--- config.mk ---
export PLATFORM = asap7
export DESIGN_NAME = cplx_accum
export DESIGN_NICKNAME = d
export VERILOG_FILES = /design/src/rtl/cplx_pkg.sv /design/src/rtl/cplx_sat_add.sv /design/src/rtl/cplx_accum.sv
export SDC_FILE = /design/constraint.sdc
export NUM_CORES = 1
export LEC_CHECK = 0
export ABC_AREA = 1
export BUFFER_PORTS_ARGS = -buffer_cell BUFx3_ASAP7_75t_R
export CAP_MARGIN = 10
export CORE_MARGIN = 1.5
export CORE_UTILIZATION = 30
export CORNER = BC
export CTS_CLUSTER_SIZE = 24
export DETAILED_ROUTE_END_ITERATION = 10
export HOLD_SLACK_MARGIN = 15.0
export MAX_ROUTING_LAYER = M5
export PLACE_DENSITY_LB_ADDON = 0.2
export REMOVE_ABC_BUFFERS = 1
export SLEW_MARGIN = 25
export SYNTH_ARGS = -nofsm -noshare
export SYNTH_HDL_FRONTEND = slang
export SYNTH_SLANG_ARGS = --single-unit
--- constraint.sdc ---
# times in ps, capacitances in fF
create_clock -name clk -period 760 [get_ports clk]
set_clock_uncertainty 10 [all_clocks]
set_input_delay 76 -clock clk [delete_from_list [all_inputs] [get_ports clk]]
set_output_delay 76 -clock clk [all_outputs]
set_load 1 [all_outputs]
--- src/rtl/cplx_pkg.sv ---
// Shared types and helpers for the complex adder/accumulator.
package cplx_pkg;

    localparam int unsigned DATA_W_DEF = 32;
    localparam int unsigned ACC_W_DEF  = 48;
    localparam int unsigned LEN_W_DEF  = 16;
    localparam int unsigned MAX_W      = 64;

    typedef enum logic [1:0] {
        IDLE,
        ACC,
        HOLD
    } state_e;

    // Signed range limits of a w-bit value, returned at MAX_W; callers truncate to w.
    function automatic logic signed [MAX_W-1:0] acc_max(input int unsigned w);
        return (MAX_W'(1) << (w - 1)) - MAX_W'(1);
    endfunction

    function automatic logic signed [MAX_W-1:0] acc_min(input int unsigned w);
        return ~acc_max(w);
    endfunction

endpackage

--- src/rtl/cplx_sat_add.sv ---
// One signed ACC_W adder; saturates and flags overflow when CPLX_ACC_SAT_EN is defined,
// otherwise wraps modulo 2^ACC_W with the overflow flag tied low.
module cplx_sat_add
    import cplx_pkg::*;
#(
    parameter int unsigned ACC_W = ACC_W_DEF
) (
    input  logic signed [ACC_W-1:0] a_i,
    input  logic signed [ACC_W-1:0] b_i,
    output logic signed [ACC_W-1:0] sum_c_o,
    output logic                    ovf_c_o
);

`ifdef CPLX_ACC_SAT_EN
    localparam logic signed [ACC_W-1:0] SAT_MAX = ACC_W'(acc_max(ACC_W));
    localparam logic signed [ACC_W-1:0] SAT_MIN = ACC_W'(acc_min(ACC_W));

    logic [ACC_W:0] full;

    // One guard bit: overflow when the two top bits disagree.
    always_comb begin
        full    = {a_i[ACC_W-1], a_i} + {b_i[ACC_W-1], b_i};
        ovf_c_o = full[ACC_W] ^ full[ACC_W-1];
        sum_c_o = full[ACC_W-1:0];
        if (ovf_c_o) begin
            sum_c_o = full[ACC_W] ? SAT_MIN : SAT_MAX;
        end
    end
`else
    assign sum_c_o = a_i + b_i;
    assign ovf_c_o = 1'b0;
`endif

endmodule

--- src/rtl/cplx_accum.sv ---
// Complex pairwise adder / frame accumulator with valid/ready handshakes.
// Define CPLX_ACC_SAT_EN for saturating adds and a live out_ovf flag.
module cplx_accum
    import cplx_pkg::*;
#(
    parameter int unsigned DATA_W = DATA_W_DEF,
    parameter int unsigned ACC_W  = ACC_W_DEF,
    parameter int unsigned LEN_W  = LEN_W_DEF
) (
    input  logic                     clk,
    input  logic                     rst_n,
    input  logic                     clr,
    input  logic                     mode,
    input  logic [LEN_W-1:0]         frame_len,
    input  logic                     in_valid,
    output logic                     in_ready,
    input  logic signed [DATA_W-1:0] a_re,
    input  logic signed [DATA_W-1:0] a_im,
    input  logic signed [DATA_W-1:0] b_re,
    input  logic signed [DATA_W-1:0] b_im,
    output logic                     out_valid,
    input  logic                     out_ready,
    output logic signed [ACC_W-1:0]  out_re,
    output logic signed [ACC_W-1:0]  out_im,
    output logic                     out_ovf
);

    localparam int unsigned EXT_W = ACC_W - DATA_W;

    state_e                   state_q, state_d;
    logic signed [ACC_W-1:0]  acc_re_q, acc_re_d, acc_im_q, acc_im_d;
    logic [LEN_W-1:0]         cnt_q, cnt_d, len_q, len_d;
    logic                     ovf_q, ovf_d;
    logic                     out_valid_q, out_valid_d;

    logic signed [ACC_W-1:0]  a_re_x, a_im_x, b_re_x, b_im_x;
    logic signed [ACC_W-1:0]  s_re, s_im, acc_re_sum, acc_im_sum;
    logic                     s_re_ovf, s_im_ovf, acc_re_ovf, acc_im_ovf;
    logic [LEN_W-1:0]         len_in, cnt_inc;
    logic                     beat;

    assign a_re_x = {{EXT_W{a_re[DATA_W-1]}}, a_re};
    assign a_im_x = {{EXT_W{a_im[DATA_W-1]}}, a_im};
    assign b_re_x = {{EXT_W{b_re[DATA_W-1]}}, b_re};
    assign b_im_x = {{EXT_W{b_im[DATA_W-1]}}, b_im};

    // Beat sum s = a + b per component.
    cplx_sat_add #(.ACC_W(ACC_W)) u_beat_re (.a_i(a_re_x), .b_i(b_re_x), .sum_c_o(s_re), .ovf_c_o(s_re_ovf));
    cplx_sat_add #(.ACC_W(ACC_W)) u_beat_im (.a_i(a_im_x), .b_i(b_im_x), .sum_c_o(s_im), .ovf_c_o(s_im_ovf));

    // Accumulate path acc + s per component.
    cplx_sat_add #(.ACC_W(ACC_W)) u_acc_re (.a_i(acc_re_q), .b_i(s_re), .sum_c_o(acc_re_sum), .ovf_c_o(acc_re_ovf));
    cplx_sat_add #(.ACC_W(ACC_W)) u_acc_im (.a_i(acc_im_q), .b_i(s_im), .sum_c_o(acc_im_sum), .ovf_c_o(acc_im_ovf));

    assign in_ready = (state_q != HOLD) || out_ready;
    assign beat     = in_valid && in_ready;
    assign len_in   = (frame_len == '0) ? LEN_W'(1) : frame_len;
    assign cnt_inc  = cnt_q + LEN_W'(1);

    always_comb begin
        state_d  = state_q;
        acc_re_d = acc_re_q;
        acc_im_d = acc_im_q;
        cnt_d    = cnt_q;
        len_d    = len_q;
        ovf_d    = ovf_q;

        case (state_q)
            IDLE, HOLD: begin
                if (state_q == HOLD && out_ready) begin
                    state_d = IDLE;
                end
                // A beat taken while the result drains starts a fresh frame.
                if (beat) begin
                    acc_re_d = s_re;
                    acc_im_d = s_im;
                    ovf_d    = s_re_ovf | s_im_ovf;
                    len_d    = len_in;
                    cnt_d    = LEN_W'(1);
                    state_d  = (!mode || len_in == LEN_W'(1)) ? HOLD : ACC;
                end
            end
            ACC: begin
                if (beat) begin
                    acc_re_d = acc_re_sum;
                    acc_im_d = acc_im_sum;
                    ovf_d    = ovf_q | s_re_ovf | s_im_ovf | acc_re_ovf | acc_im_ovf;
                    cnt_d    = cnt_inc;
                    if (cnt_inc == len_q) begin
                        state_d = HOLD;
                    end
                end
            end
            default: state_d = IDLE;
        endcase

        if (clr) begin
            state_d  = IDLE;
            acc_re_d = '0;
            acc_im_d = '0;
            cnt_d    = '0;
            ovf_d    = 1'b0;
        end

        out_valid_d = (state_d == HOLD);
    end

    always_ff @(posedge clk or negedge rst_n) begin
        if (!rst_n) begin
            state_q     <= IDLE;
            acc_re_q    <= '0;
            acc_im_q    <= '0;
            cnt_q       <= '0;
            len_q       <= LEN_W'(1);
            ovf_q       <= 1'b0;
            out_valid_q <= 1'b0;
        end else begin
            state_q     <= state_d;
            acc_re_q    <= acc_re_d;
            acc_im_q    <= acc_im_d;
            cnt_q       <= cnt_d;
            len_q       <= len_d;
            ovf_q       <= ovf_d;
            out_valid_q <= out_valid_d;
        end
    end

    assign out_valid = out_valid_q;
    assign out_re    = acc_re_q;
    assign out_im    = acc_im_q;
    assign out_ovf   = ovf_q;

endmodule

# Word level (Yosys, flattened, before mapping)
# Index checks and enable logic that the tools add are counted.
dict set report totals {
  ff_bits 132
  input_bits 150
  out_inout_bits 99
  wordCells 57
}
dict set report classes {
  n_addsub 5
  eq_ne 8
  n_mux 23
  reduce_logical 14
}
# operator count
set op_table {}
lappend op_table {{$mux 48} 6}
lappend op_table {{$pmux 48 s2} 2}
lappend op_table {{$add 48x33->48} 2}
lappend op_table {{$add 32x32->33} 2}
lappend op_table {{$mux 16} 4}
lappend op_table {{$pmux 16 s2} 1}
lappend op_table {{$add 16x1->16 const B} 1}
lappend op_table {{$eq 16x1->1 const B} 1}
lappend op_table {{$eq 16x16->1} 1}
lappend op_table {{$logic_not 16->1} 1}
lappend op_table {{$mux 2} 6}
lappend op_table {{$ne 3x3->1 const B} 2}
lappend op_table {{$eq 2x2->1 const B} 2}
lappend op_table {{$pmux 2 s2} 1}
lappend op_table {{$reduce_and 2->1} 2}
lappend op_table {{$reduce_bool 2->1} 2}
lappend op_table {{$mux 1} 3}
lappend op_table {{$reduce_and 3->1} 1}
lappend op_table {{$reduce_bool 3->1} 1}
lappend op_table {{$eq 2x1->1 const B} 1}
lappend op_table {{$logic_and 1x1->1} 2}
lappend op_table {{$logic_not 2->1} 1}
lappend op_table {{$logic_or 1x1->1} 2}
lappend op_table {{$ne 2x2->1 const B} 1}
lappend op_table {{2 further kinds} 2}

# Logic depth before layout (Yosys ltp)
# Gate-level depths: netlist (run 1).
dict set report logic_depth {
  word_depth 9
  depth_mapped 24
  ltp_nobuf 24
}

# By module
# Synthesis (run 1) repeated with hierarchy kept, for this count alone.
dict set report hier_totals {
  hier_cells 3955
  area_unflattened_um2 437.794
}
# module instances cells_per_inst area_each_um2 seq_area_each_um2
set by_module_without_submodules {}
lappend by_module_without_submodules {{cplx_sat_add (u_acc_im ...)} 2 779 81.619 0.000}
lappend by_module_without_submodules {{cplx_sat_add (u_beat_im ...)} 2 766 79.607 0.000}
lappend by_module_without_submodules {cplx_accum 1 865 115.342 49.659}

# Worst setup path before layout (run 1)
# OpenSTA, ideal clock, no wires.
dict set report synth_timing {
  path_type {input -> register}
  startpoint {input port b_im[6]}
  endpoint {register acc_im_q[44] (netlist: out_im[44])}
  setup_ps 15.4
  arrival_time_ps 446.9
  t_required_ps 734.6
  path_slack_ps 287.7
  path_stages 21
  path_buffers 2
  path_cell_list {XOR2x2 -> NAND2x1 -> NOR2x1 -> NAND2x1 -> NOR2x1 -> OAI21x1 -> AOI21x1 -> AO221x1 -> FAx1 -> BUFx2 -> BUFx2 -> XNOR2x2 -> AND2x2 -> AND2x2 -> AND2x2 -> AND3x1 -> INVx1 -> AOI21x1 -> OAI21x1 -> AOI21x1 -> OAI21x1}
}
dict set report synth_between {
  elab_chain_cells 5
  word_cells_on_any_way 6
  cone_classes {add/sub (2); mux (4)}
}
# element line
set synth_lines {}
lappend synth_lines {{from (decl)} cplx_accum.sv:20} ;# input logic signed [DATA_W-1:0] b_im,
lappend synth_lines {{$add 32x32->33 (*)} cplx_sat_add.sv:30} ;# assign sum_c_o = a_i + b_i;
lappend synth_lines {{$add 48x33->48} cplx_sat_add.sv:30}
lappend synth_lines {{$mux 48} cplx_accum.sv:84} ;# if (beat) begin
lappend synth_lines {{$pmux 48 s2 (*)} cplx_accum.sv:68} ;# case (state_q)
lappend synth_lines {{$mux 48 (*)} cplx_accum.sv:97} ;# if (clr) begin
lappend synth_lines {{to (signal assigned)} cplx_accum.sv:120} ;# acc_im_q <= acc_im_d;
lappend synth_lines {{to (decl)} cplx_accum.sv:31} ;# logic signed [ACC_W-1:0] acc_re_q, acc_re_d, acc_im_q, acc_im_d;
# Every way passes the cells marked *; elsewhere a longest branch is shown, timed or not. The select of a mux whose other input is x is not followed.
# A chain may end at the register's enable or synchronous reset.

# Final worst setup path (run 1)
dict set report layout_timing {
  startpoint {input port b_re[6]}
  endpoint {register acc_re_q[41] (netlist: out_re[41])}
}
dict set report layout_between {
  elab_chain_cells 5
  word_cells_on_any_way 6
  cone_classes {add/sub (2); mux (4)}
}
# element line
set layout_lines {}
lappend layout_lines {{from (decl)} cplx_accum.sv:19} ;# input logic signed [DATA_W-1:0] b_re,
lappend layout_lines {{$add 32x32->33 (*)} cplx_sat_add.sv:30}
lappend layout_lines {{$add 48x33->48} cplx_sat_add.sv:30}
lappend layout_lines {{$mux 48} cplx_accum.sv:84}
lappend layout_lines {{$pmux 48 s2 (*)} cplx_accum.sv:68}
lappend layout_lines {{$mux 48 (*)} cplx_accum.sv:97}
lappend layout_lines {{to (signal assigned)} cplx_accum.sv:119} ;# acc_re_q <= acc_re_d;
lappend layout_lines {{to (decl)} cplx_accum.sv:31}
# Marked as above.

==> flow_metrics.tcl, run 1 <==
set metrics [dict create \
    cts_resized 0 \
    p_clk_frac 0.204 \
    clkSinkCount 130 \
    worst_slew_pin_slew_ps 207 \
    busiest_layer "M2" \
    p_sw_frac 0.506 \
    path_clk_slew_ps 12 \
    crit_fanout 9 \
    dieWidth_um 37.3 \
    start_util 0.303 \
    internal-power_uw 915 \
    vias 27665 \
    ys_async_sr_fraction 1.00 \
    drive_gt1_frac 0.236 \
    p_seq_frac 0.136 \
    io_pins 249 \
    reg2regPathDepth 7 \
    status "completed" \
    netlist.top_cell.by_area "DFFASRHQNx1" \
    final_common_cell "INVx1" \
    slew-limit-headroom 0.352 \
    post-route-util 0.338 \
    final_net_count 3726 \
    fin_crit_sh 0.665 \
    grt_use_m4 0.0281 \
    max-vdd-ir-drop_mv 1.64 \
    use_m3 0.166 \
    p_total_mw 1.85 \
    p_leak_nw 236 \
    crit_path_end_kind "register" \
    yosys_warnings 1 \
    ys_seq_elements 130 \
    grt_pass1_wl_mm 15.0 \
    cp_common_cell "OAI21x1" \
    hold_viol 0 \
    routed_via_density 7.10 \
    slew_viol_final 0 \
    cts_tree "built" \
    hold_path.class "primary input to register" \
    worstPathArrival_ps 540 \
    synthFlopType "DFFASRHQNx1" \
    dr.pass1.iters 4 \
    antenna_left 0 \
    period_needed_ps 505 \
    critPathMaxStageDelay_ps 104 \
    area_growth_pct 11.5 \
    critical_path.cell_chain "BUFx3 > XNOR2x2 > NOR2x2 > AOI21x1 > AOI21x1 > OAI21x1 > OAI21x1 > AO221x1 > FAx1 > XOR2x2 > AND2x2 > INVx1 > NOR2x1 > AND2x2 > NAND2x1 > AOI21x1 > NOR2x1 > OAI21x1 > OAI21x1 > NAND2x1" \
    wl_per_cell_um 2.61 \
    power_switching_uw 938 \
    drtIter0Drc 293 \
    cts.htree.levels 4 \
    grt_pass1_vias 25096 \
    netlist_instances 3203 \
    cts_made_buffers 17 \
    portBuffers 247 \
    fp.coreArea_um2 1170 \
    cts_root_buf "BUFx8" \
    synth_area_um2 354 \
    grt.overflow.total 0 \
    p_per_area_nw_per_um2 4700 \
    cap_violations 0 \
    num_rows 126 \
    place_congestion 0.670 \
    pwr-share-comb 0.660 \
    netlist.area_leader.share 0.139 \
    insertion_delay_ps 68 \
    fmax_mhz 1980 \
    whs_path_depth 3 \
    drc 0 \
    startpoint_type "primary input" \
    setup_viol 0 \
    crit_type "primary input to register" \
    synth_area_leaders "DFFASRHQNx1 14%, AOI21x1 13%, OAI21x1 11%" \
    dp_hpwl_mm 8.68 \
    seq_area_frac_synth 0.139 \
    critPathRequiredTime_ps 794 \
    final_cell_mix "516 x INVx1, 449 x NAND2x1, 380 x AOI21x1" \
    rsz0062_at_grt "false" \
    fp.dieH_um 37.3 \
    clockBufferDepth 2 \
    ys_types 47 \
    grt_max_degree 71 \
    wl_mm 10.2 \
    synth_area_per_cell_um2 0.110 \
    grtUsageTotal 0.114 \
    antenna_cells 0 \
    cpMaxStageDelayCell "FAx1" \
    use_m2 0.215 \
    fp.dieArea_um2 1390 \
]
==> cells by family (layout without fill, tap and decap cells) <==
kind of cell / Yosys count / in the layout / synth area share
compound gates: 1032 / 1032 / 0.329
xor+xnor: 252 / 252 / 0.115
flops: 130 / 130 / 0.139
fa+ha+maj: 16 / 16 / 0.00779
other cells: 2 / 131 / 0.000247
buf+inv: 604 / 851 / 0.0845
simple gates: 1167 / 1167 / 0.324
==> power by group through the flow <==
stage	Sequential (mW)	Clock (mW)	Combinational [mW]
detailed placement	0.256	0	1.23
finish	0.252	0.378	1.22
floorplan	0.250	0	1.04
global placement	0.256	0	1.22
global route	0.254	0.397	1.29
CTS	0.252	0.388	1.23
==> repair_timing <==
action	4_1_cts	5_1_grt
setup buffers	0	0
hold buffers	17	0
endpoints found under the hold margin	22	0
==> worst paths after layout <==
check / slack [ps] / from / endpoint
max: 255 / b_re[6] / out_re[41]
min: 24 / frame_len[10] / len_q[10]
max reg2reg: 365 / out_valid / out_re[45]
min reg2reg: 30 / out_re[5] / out_re[5]
max in group asynchronous: 584 / rst_n / len_q[0]
min in group asynchronous: 25 / rst_n / out_re[44]
==> layer usage <==
layer / share of wire / routed length [um]
M2: 0.43 / 4420
M4: 0.083 / 842
M3: 0.46 / 4650
M7: 0 / 0
M6: 0 / 0
M5: 0.025 / 250
==> state kept, by name (all words and copies together) (netlist names) <==
name and count:
out_im 48, out_re 48, cnt_q 16, len_q 16, out_valid 1, state_q 1
==> layout make-up <==
type	count	area, um^2
fill	6045	772
timing repair buffer	278	24.5
inverter	542	24.2
tie	131	5.73
clock buffer	18	5.54
sequential	130	49.3
tap	316	9.21
clock inverter	13	1.47
multi-input combinational	2467	275
==> critical path: cells and delay by family <==
kind            cells  cell delay (ps)
compound gates      8              150
xor+xnor            2               76
fa+ha+maj           1              104
buf+inv             2               24
simple gates        7              102
==> cell usage after synthesis (4+ instances only) <==
cell type,n
INVx1,517
NOR2x1,357
INVx2,21
OAI21x1,342
NAND2x2,33
AND3x1,37
OAI22x1,24
AO22x1,21
AOI21x1,380
XOR2x2,153
NOR3x1,29
OA21x2,58
NAND2x1,449
OR2x2,6
OR4x1,8
BUFx6f,4
AO32x1,30
OR3x1,4
NOR2x2,31
FAx1,9
AND2x2,125
AOI221x1,4
DFFASRHQNx1,130
BUFx2,48
XNOR2x2,90
NAND3x1,84
AO21x1,164
XOR2x1,9
MAJx2,7
==> metrics by stage <==
step	hold WS (ps)	TNS [ps]	setup slack (ps)	std cells	instance area (um^2)
after global placement	28.8	0	207	3845	386
after detailed placement	29.5	0	197	3846	386
after floorplan	27.9	-1443	-76.7	3270	354
final	24.4	0	255	3895	395
after global routing	19.6	0	240	3895	395
after CTS	15.1	0	263	3894	394
Note: power is estimated with default switching activity, not from simulation.
==> run 2, diff against run 1 <==
Clock period 760 ps to 510 ps, I/O delays scaled along.
==> run 2 against run 1 <==
  * First-iteration DRC count fell by 2.7%
  * Final cell count rose by 1.3%
  * Design area rose by 1.1%
  * Combinational power rose by 51%
  * Critical path depth rose by 4
  * Largest cell class unchanged
  * Total power rose by 50%
  * Highest routed layer unchanged
  * Flip-flop and latch count did not move
  * Hold slack got worse by 0.64 ps
  * Setup slack got worse by 180 ps
  * Register-to-register slack got worse by 240 ps
  * Wire length rose by 1.3%
  * Via count rose by 1.7%
==> flow_metrics.tcl, run 2 (same netlist as run 1, synthesis figures left out) <==
set metrics [dict create \
    slew_viol_final 0 \
    final_cell_mix "516 x INVx1, 449 x NAND2x1, 380 x AOI21x1" \
    critPathBufInv 8 \
    p_total_mw 2.78 \
    instances_no_fill 3947 \
    p_leak_nw 239 \
    slew-limit-headroom 0.392 \
    fp.coreArea_um2 1170 \
    p_sw_frac 0.504 \
    clkSinkCount 130 \
    hold_slack_ps 23.8 \
    final_net_count 3778 \
    cpMaxStageDelayCell "INVx1" \
    critical_path.cell_chain "BUFx3 > XNOR2x2 > NOR2x1 > NAND2x1 > INVx1 > NAND2x1 > INVx1 > OAI21x1 > OAI21x1 > AO221x1 > FAx1 > BUFx3 > INVx1 > AO21x1 > INVx1 > AO21x1 > AO32x1 > NOR2x1 > INVx1 > AOI21x1 > INVx1 > OAI21x1 > AOI21x1 > OAI21x1" \
    reg2regPathDepth 21 \
    critPathMaxStageDelay_ps 43 \
    wl_m2_mm 4.49 \
    place_area_um2 387 \
    fin_crit_sh 0.847 \
    cp_common_cell "INVx1" \
    final_area_um2 399 \
    rsz0062_at_grt "false" \
    p_per_area_nw_per_um2 6980 \
    cp_top_family "compound AO/OA/AOI/OAI gates" \
    dieWidth_um 37.3 \
    hold_path.class "primary input to register" \
    pwr-share-comb 0.661 \
    cts_tree "built" \
    crit_path_end_kind "register" \
    place_congestion 0.679 \
    cts_resized 0 \
    insertion_delay_ps 65 \
    cts_root_buf "BUFx8" \
    worstPathArrival_ps 465 \
    fmax_mhz 2320 \
    startpoint_type "primary input" \
    area_growth_pct 12.7 \
    drive_gt1_frac 0.247 \
    p_seq_frac 0.135 \
    placed_cells 3854 \
    num_rows 126 \
    wl_m4_um 756 \
    routed_via_density 7.13 \
    power_switching_mw 1.40 \
    fp.dieArea_um2 1390 \
    final_common_cell "INVx1" \
    seq_area_um2 49.3 \
    path_clk_slew_ps 11 \
    p_clk_frac 0.204 \
    internal-power_mw 1.38 \
    dr.pass1.iters 4 \
    period_needed_ps 432 \
    post-route-util 0.342 \
    critPathRequiredTime_ps 543 \
    status "completed" \
    drtIter0Drc 285 \
    grt_pass1_vias 25444 \
    wl_mm 10.3 \
    hold_viol 0 \
    crit_type "primary input to register" \
    antenna_left 0 \
    max-vdd-ir-drop_mv 2.63 \
    wl_per_cell_um 2.61 \
    portBuffers 247 \
    grt_max_degree 85 \
    pre_cts_ws_ps 22.6 \
    setup_tns_ps 0 \
    setup_viol 0 \
    fill_cells 6121 \
    reg2reg_slack_ps 125 \
    cap_violations 0 \
    fin_ws_ps 78.3 \
    io_pins 249 \
    drc 0 \
    fp.dieH_um 37.3 \
    vias 28148 \
    crit_fanout 21 \
    cts_made_buffers 17 \
    dp_hpwl_mm 8.76 \
    antenna_cells 0 \
    holdPathEnd "state_q[0]" \
    rr_endpoint "out_im[35]" \
    multi_input_area_um2 275 \
    grt_pass1_wl_mm 15.1 \
    worst_slew_pin_slew_ps 195 \
    grt.overflow.total 0 \
    m3_length_mm 4.83 \
    grtUsageTotal 0.115 \
    cts.htree.levels 4 \
    start_util 0.303 \
    worstHoldStart "mode" \
    r2r-start "out_im[0]" \
    clockBufferDepth 2 \
    whs_path_depth 6 \
]
run 2: changes by cell type in the layout (fill, tap and decap cells not counted), moves of 2 or more:
cell and delta:
BUFx2 +45, BUFx3 +4, BUFx6f +4, CKINVDCx5p33 +3, INVx4 -2, INVx5 -2
run 2: area by class of cell:
class | instances | share of cell area
Multi-Input combinational cell | 2467 | 0.689
Sequential cell | 130 | 0.124
Timing Repair Buffer | 330 | 0.0711
Inverter | 542 | 0.0606
Tap cell | 316 | 0.0231
Tie cell | 131 | 0.0144
Clock buffer | 19 | 0.0143
Clock inverter | 12 | 0.00446
run 2: per-layer routing:
metal / track usage / share of wire
M7: - / 0
M6: - / 0
M5: 0.0146 / 0.023
M2: 0.217 / 0.44
M3: 0.172 / 0.47
M4: 0.0235 / 0.073
run 2: power by group through the flow:
stage / registers [mW] / logic [mW] / clock network [mW]
finish: 0.375 / 1.84 / 0.568
global route: 0.379 / 1.93 / 0.593
CTS: 0.375 / 1.85 / 0.579
detailed placement: 0.381 / 1.83 / 0
global placement: 0.381 / 1.83 / 0
floorplan: 0.373 / 1.54 / 0
run 2: worst max path at each step:
stage                   start    endpoint  slack (ps)  cells past startpoint
CTS                   a_re[0]  out_re[45]          86                     24
global route          a_im[0]  out_im[37]          61                     24
detailed placement    b_re[6]  out_re[45]          23                     21
finish               b_re[12]  out_re[44]          78                     24
global placement     b_re[12]  out_re[44]          25                     24
floorplan           out_valid  out_re[33]        -327                      7
run 2: worst reg2reg max path, delay by kind of cell, from the launching register on:
family          cells  stage delay (ps)
buf+inv             5               67
fa+ha+maj           2               35
compound gates      9              132
simple gates        5               82
flops               1               39
run 2: timing repair:
| action | 4_1_cts | 5_1_grt |
|---|---|---|
| setup buffers | 0 | 0 |
| hold endpoints to repair | 61 | 0 |
| hold buffers | 62 | 0 |
==> run 3, diff against run 2 <==
Clock period 510 ps to 400 ps, I/O delays scaled along.
==> run 3 against run 2 <==
  * Highest routed layer unchanged
  * First-iteration DRC count rose by 21%
  * Setup slack got worse by 65 ps
  * Hold slack worse by 6.1 ps
  * Utilization is 5.8 points higher
  * Total power increased by 45%
  * Register-to-register slack worse by 110 ps
==> flow_metrics.tcl, run 3 (same netlist as run 1, synthesis figures left out) <==
set metrics [dict create \
    clockBufferDepth 2 \
    m3_length_mm 5.05 \
    fin_ws_ps 13.2 \
    internal-power_mw 2.14 \
    clkSinkCount 130 \
    place_congestion 0.669 \
    antenna_cells 0 \
    wl_mm 10.7 \
    area_growth_pct 31.7 \
    setup_viol 0 \
    cpMaxStageDelayCell "OR4x1" \
    grt.overflow.total 0 \
    critical_path.cell_chain "BUFx2 > BUFx3 > NAND2x1 > BUFx3 > AND2x2 > OAI21x1 > AOI21x1 > NOR2x1 > OAI21x1 > AOI21x1 > AO221x1 > FAx1 > BUFx6f > XNOR2x2 > AND2x2 > AND2x2 > AND2x2 > INVx1 > OR4x1 > AOI21x1 > NOR2x1 > OAI21x1 > NOR2x1 > OAI21x1" \
    crit_type "primary input to register" \
    cap_violations 0 \
    critPathBufInv 5 \
    dr.pass1.iters 4 \
    fp.dieArea_um2 1390 \
    fp.dieH_um 37.3 \
    io_pins 249 \
    final_cell_mix "938 x BUFx3, 516 x INVx1, 449 x NAND2x1" \
    fmax_mhz 2590 \
    routed_via_density 6.61 \
    pwr-share-comb 0.704 \
    cts_root_buf "BUFx8" \
    drtIter0Drc 345 \
    crit_path_end_kind "register" \
    drc 0 \
    grt_pass1_vias 28609 \
    max-vdd-ir-drop_mv 3.10 \
    grt_pass1_wl_mm 16.1 \
    hold_viol 0 \
    dp_hpwl_mm 9.31 \
    p_sw_frac 0.469 \
    wl_m4_um 793 \
    pre_cts_ws_ps -46.0 \
    critPathRequiredTime_ps 432 \
    start_util 0.303 \
    worstPathArrival_ps 419 \
    cts.htree.levels 4 \
    cts_made_buffers 17 \
    antenna_left 0 \
    cts_resized 0 \
    p_clk_frac 0.177 \
    num_rows 126 \
    power_switching_mw 1.89 \
    vias 31040 \
    cp_top_family "simple AND/OR/NAND/NOR gates" \
    cts_tree "built" \
    p_per_area_nw_per_um2 8650 \
    final_common_cell "BUFx3" \
    drive_gt1_frac 0.376 \
    period_needed_ps 387 \
    path_clk_slew_ps 12 \
    slew_viol_final 0 \
    p_seq_frac 0.119 \
    final_net_count 4526 \
    worst_slew_pin_slew_ps 195 \
    wl_m2_mm 4.64 \
    p_leak_nw 301 \
    setup_tns_ps 0 \
    hold_path.class "primary input to asynchronous set/reset pin" \
    startpoint_type "primary input" \
    wl_per_cell_um 2.28 \
    insertion_delay_ps 68 \
    dr.max_layer_used "M5" \
    portBuffers 247 \
    status "completed" \
    slew-limit-headroom 0.391 \
    dieWidth_um 37.3 \
    crit_fanout 13 \
    fin_crit_sh 0.967 \
    rsz0062_at_grt "false" \
    grt_max_degree 57 \
    critPathMaxStageDelay_ps 29 \
    fp.coreArea_um2 1170 \
    grtUsageTotal 0.120 \
]
==> run 3: worst paths after layout <==
path | startpoint | end | slack (ps) | cells past startpoint
setup / recovery | b_im[0] | out_im[41] | 13 | 24
max in group asynchronous | rst_n | len_q[0] | 258 | 5
hold reg to reg | out_re[5] | out_re[5] | 30 | 1
setup reg to reg | cnt_q[0] | out_valid | 18 | 20
hold / removal | rst_n | out_re[13] | 18 | 5
min in group clk | a_im[1] | out_im[1] | 23 | 6
==> run 3: metrics by stage <==
stage          utilization  hold WS [ps]  std cells  cell area, um^2  power [mW]
3_3_place_gp         0.388          29.1       4574              452        3.30
3_5_place_dp         0.388          29.7       4574              452        3.31
4_1_cts              0.400          15.1       4694              466        4.06
6_report             0.400          17.7       4695              466        4.03
5_1_grt              0.400          18.2       4695              466        4.20
2_1_floorplan            -          4.21       3270              354        2.44
==> run 3: routing by layer <==
metal / vias up / track usage
M4: 182 / 0.0235
M7: - / -
M2: 17196 / 0.227
M5: 0 / 0.0151
M6: 0 / -
M3: 1151 / 0.183
M1: 12511 / -
==> run 3: power by group through the flow <==
| stage | combinational [mW] | sequential, mW | clock (mW) |
|---|---|---|---|
| floorplan | 1.97 | 0.475 | 0 |
| global placement | 2.81 | 0.486 | 0 |
| detailed placement | 2.82 | 0.486 | 0 |
| CTS | 2.85 | 0.479 | 0.732 |
| global route | 2.97 | 0.483 | 0.747 |
| finish | 2.84 | 0.479 | 0.714 |
==> run 3: cell type report <==
cell class,count,area (um^2)
Inverter,542,24.2
Clock buffer,19,5.55
Multi-Input combinational cell,2467,275
Sequential cell,130,49.3
Clock inverter,12,1.60
Tap cell,316,9.21
Fill cell,6530,700
Timing Repair Buffer,1078,96.0
Tie cell,131,5.73
==> run 3: worst min-delay path, delay by kind of cell <==
| family | cells | cell delay, ps |
|---|---|---|
| buffers and inverters | 5 | 71 |
==> run 3: repair_timing <==
action,4_1_cts,5_1_grt
hold endpoints to repair,76,0
setup buffers,0,1
setup endpoints to repair,0,25
hold buffers,89,0
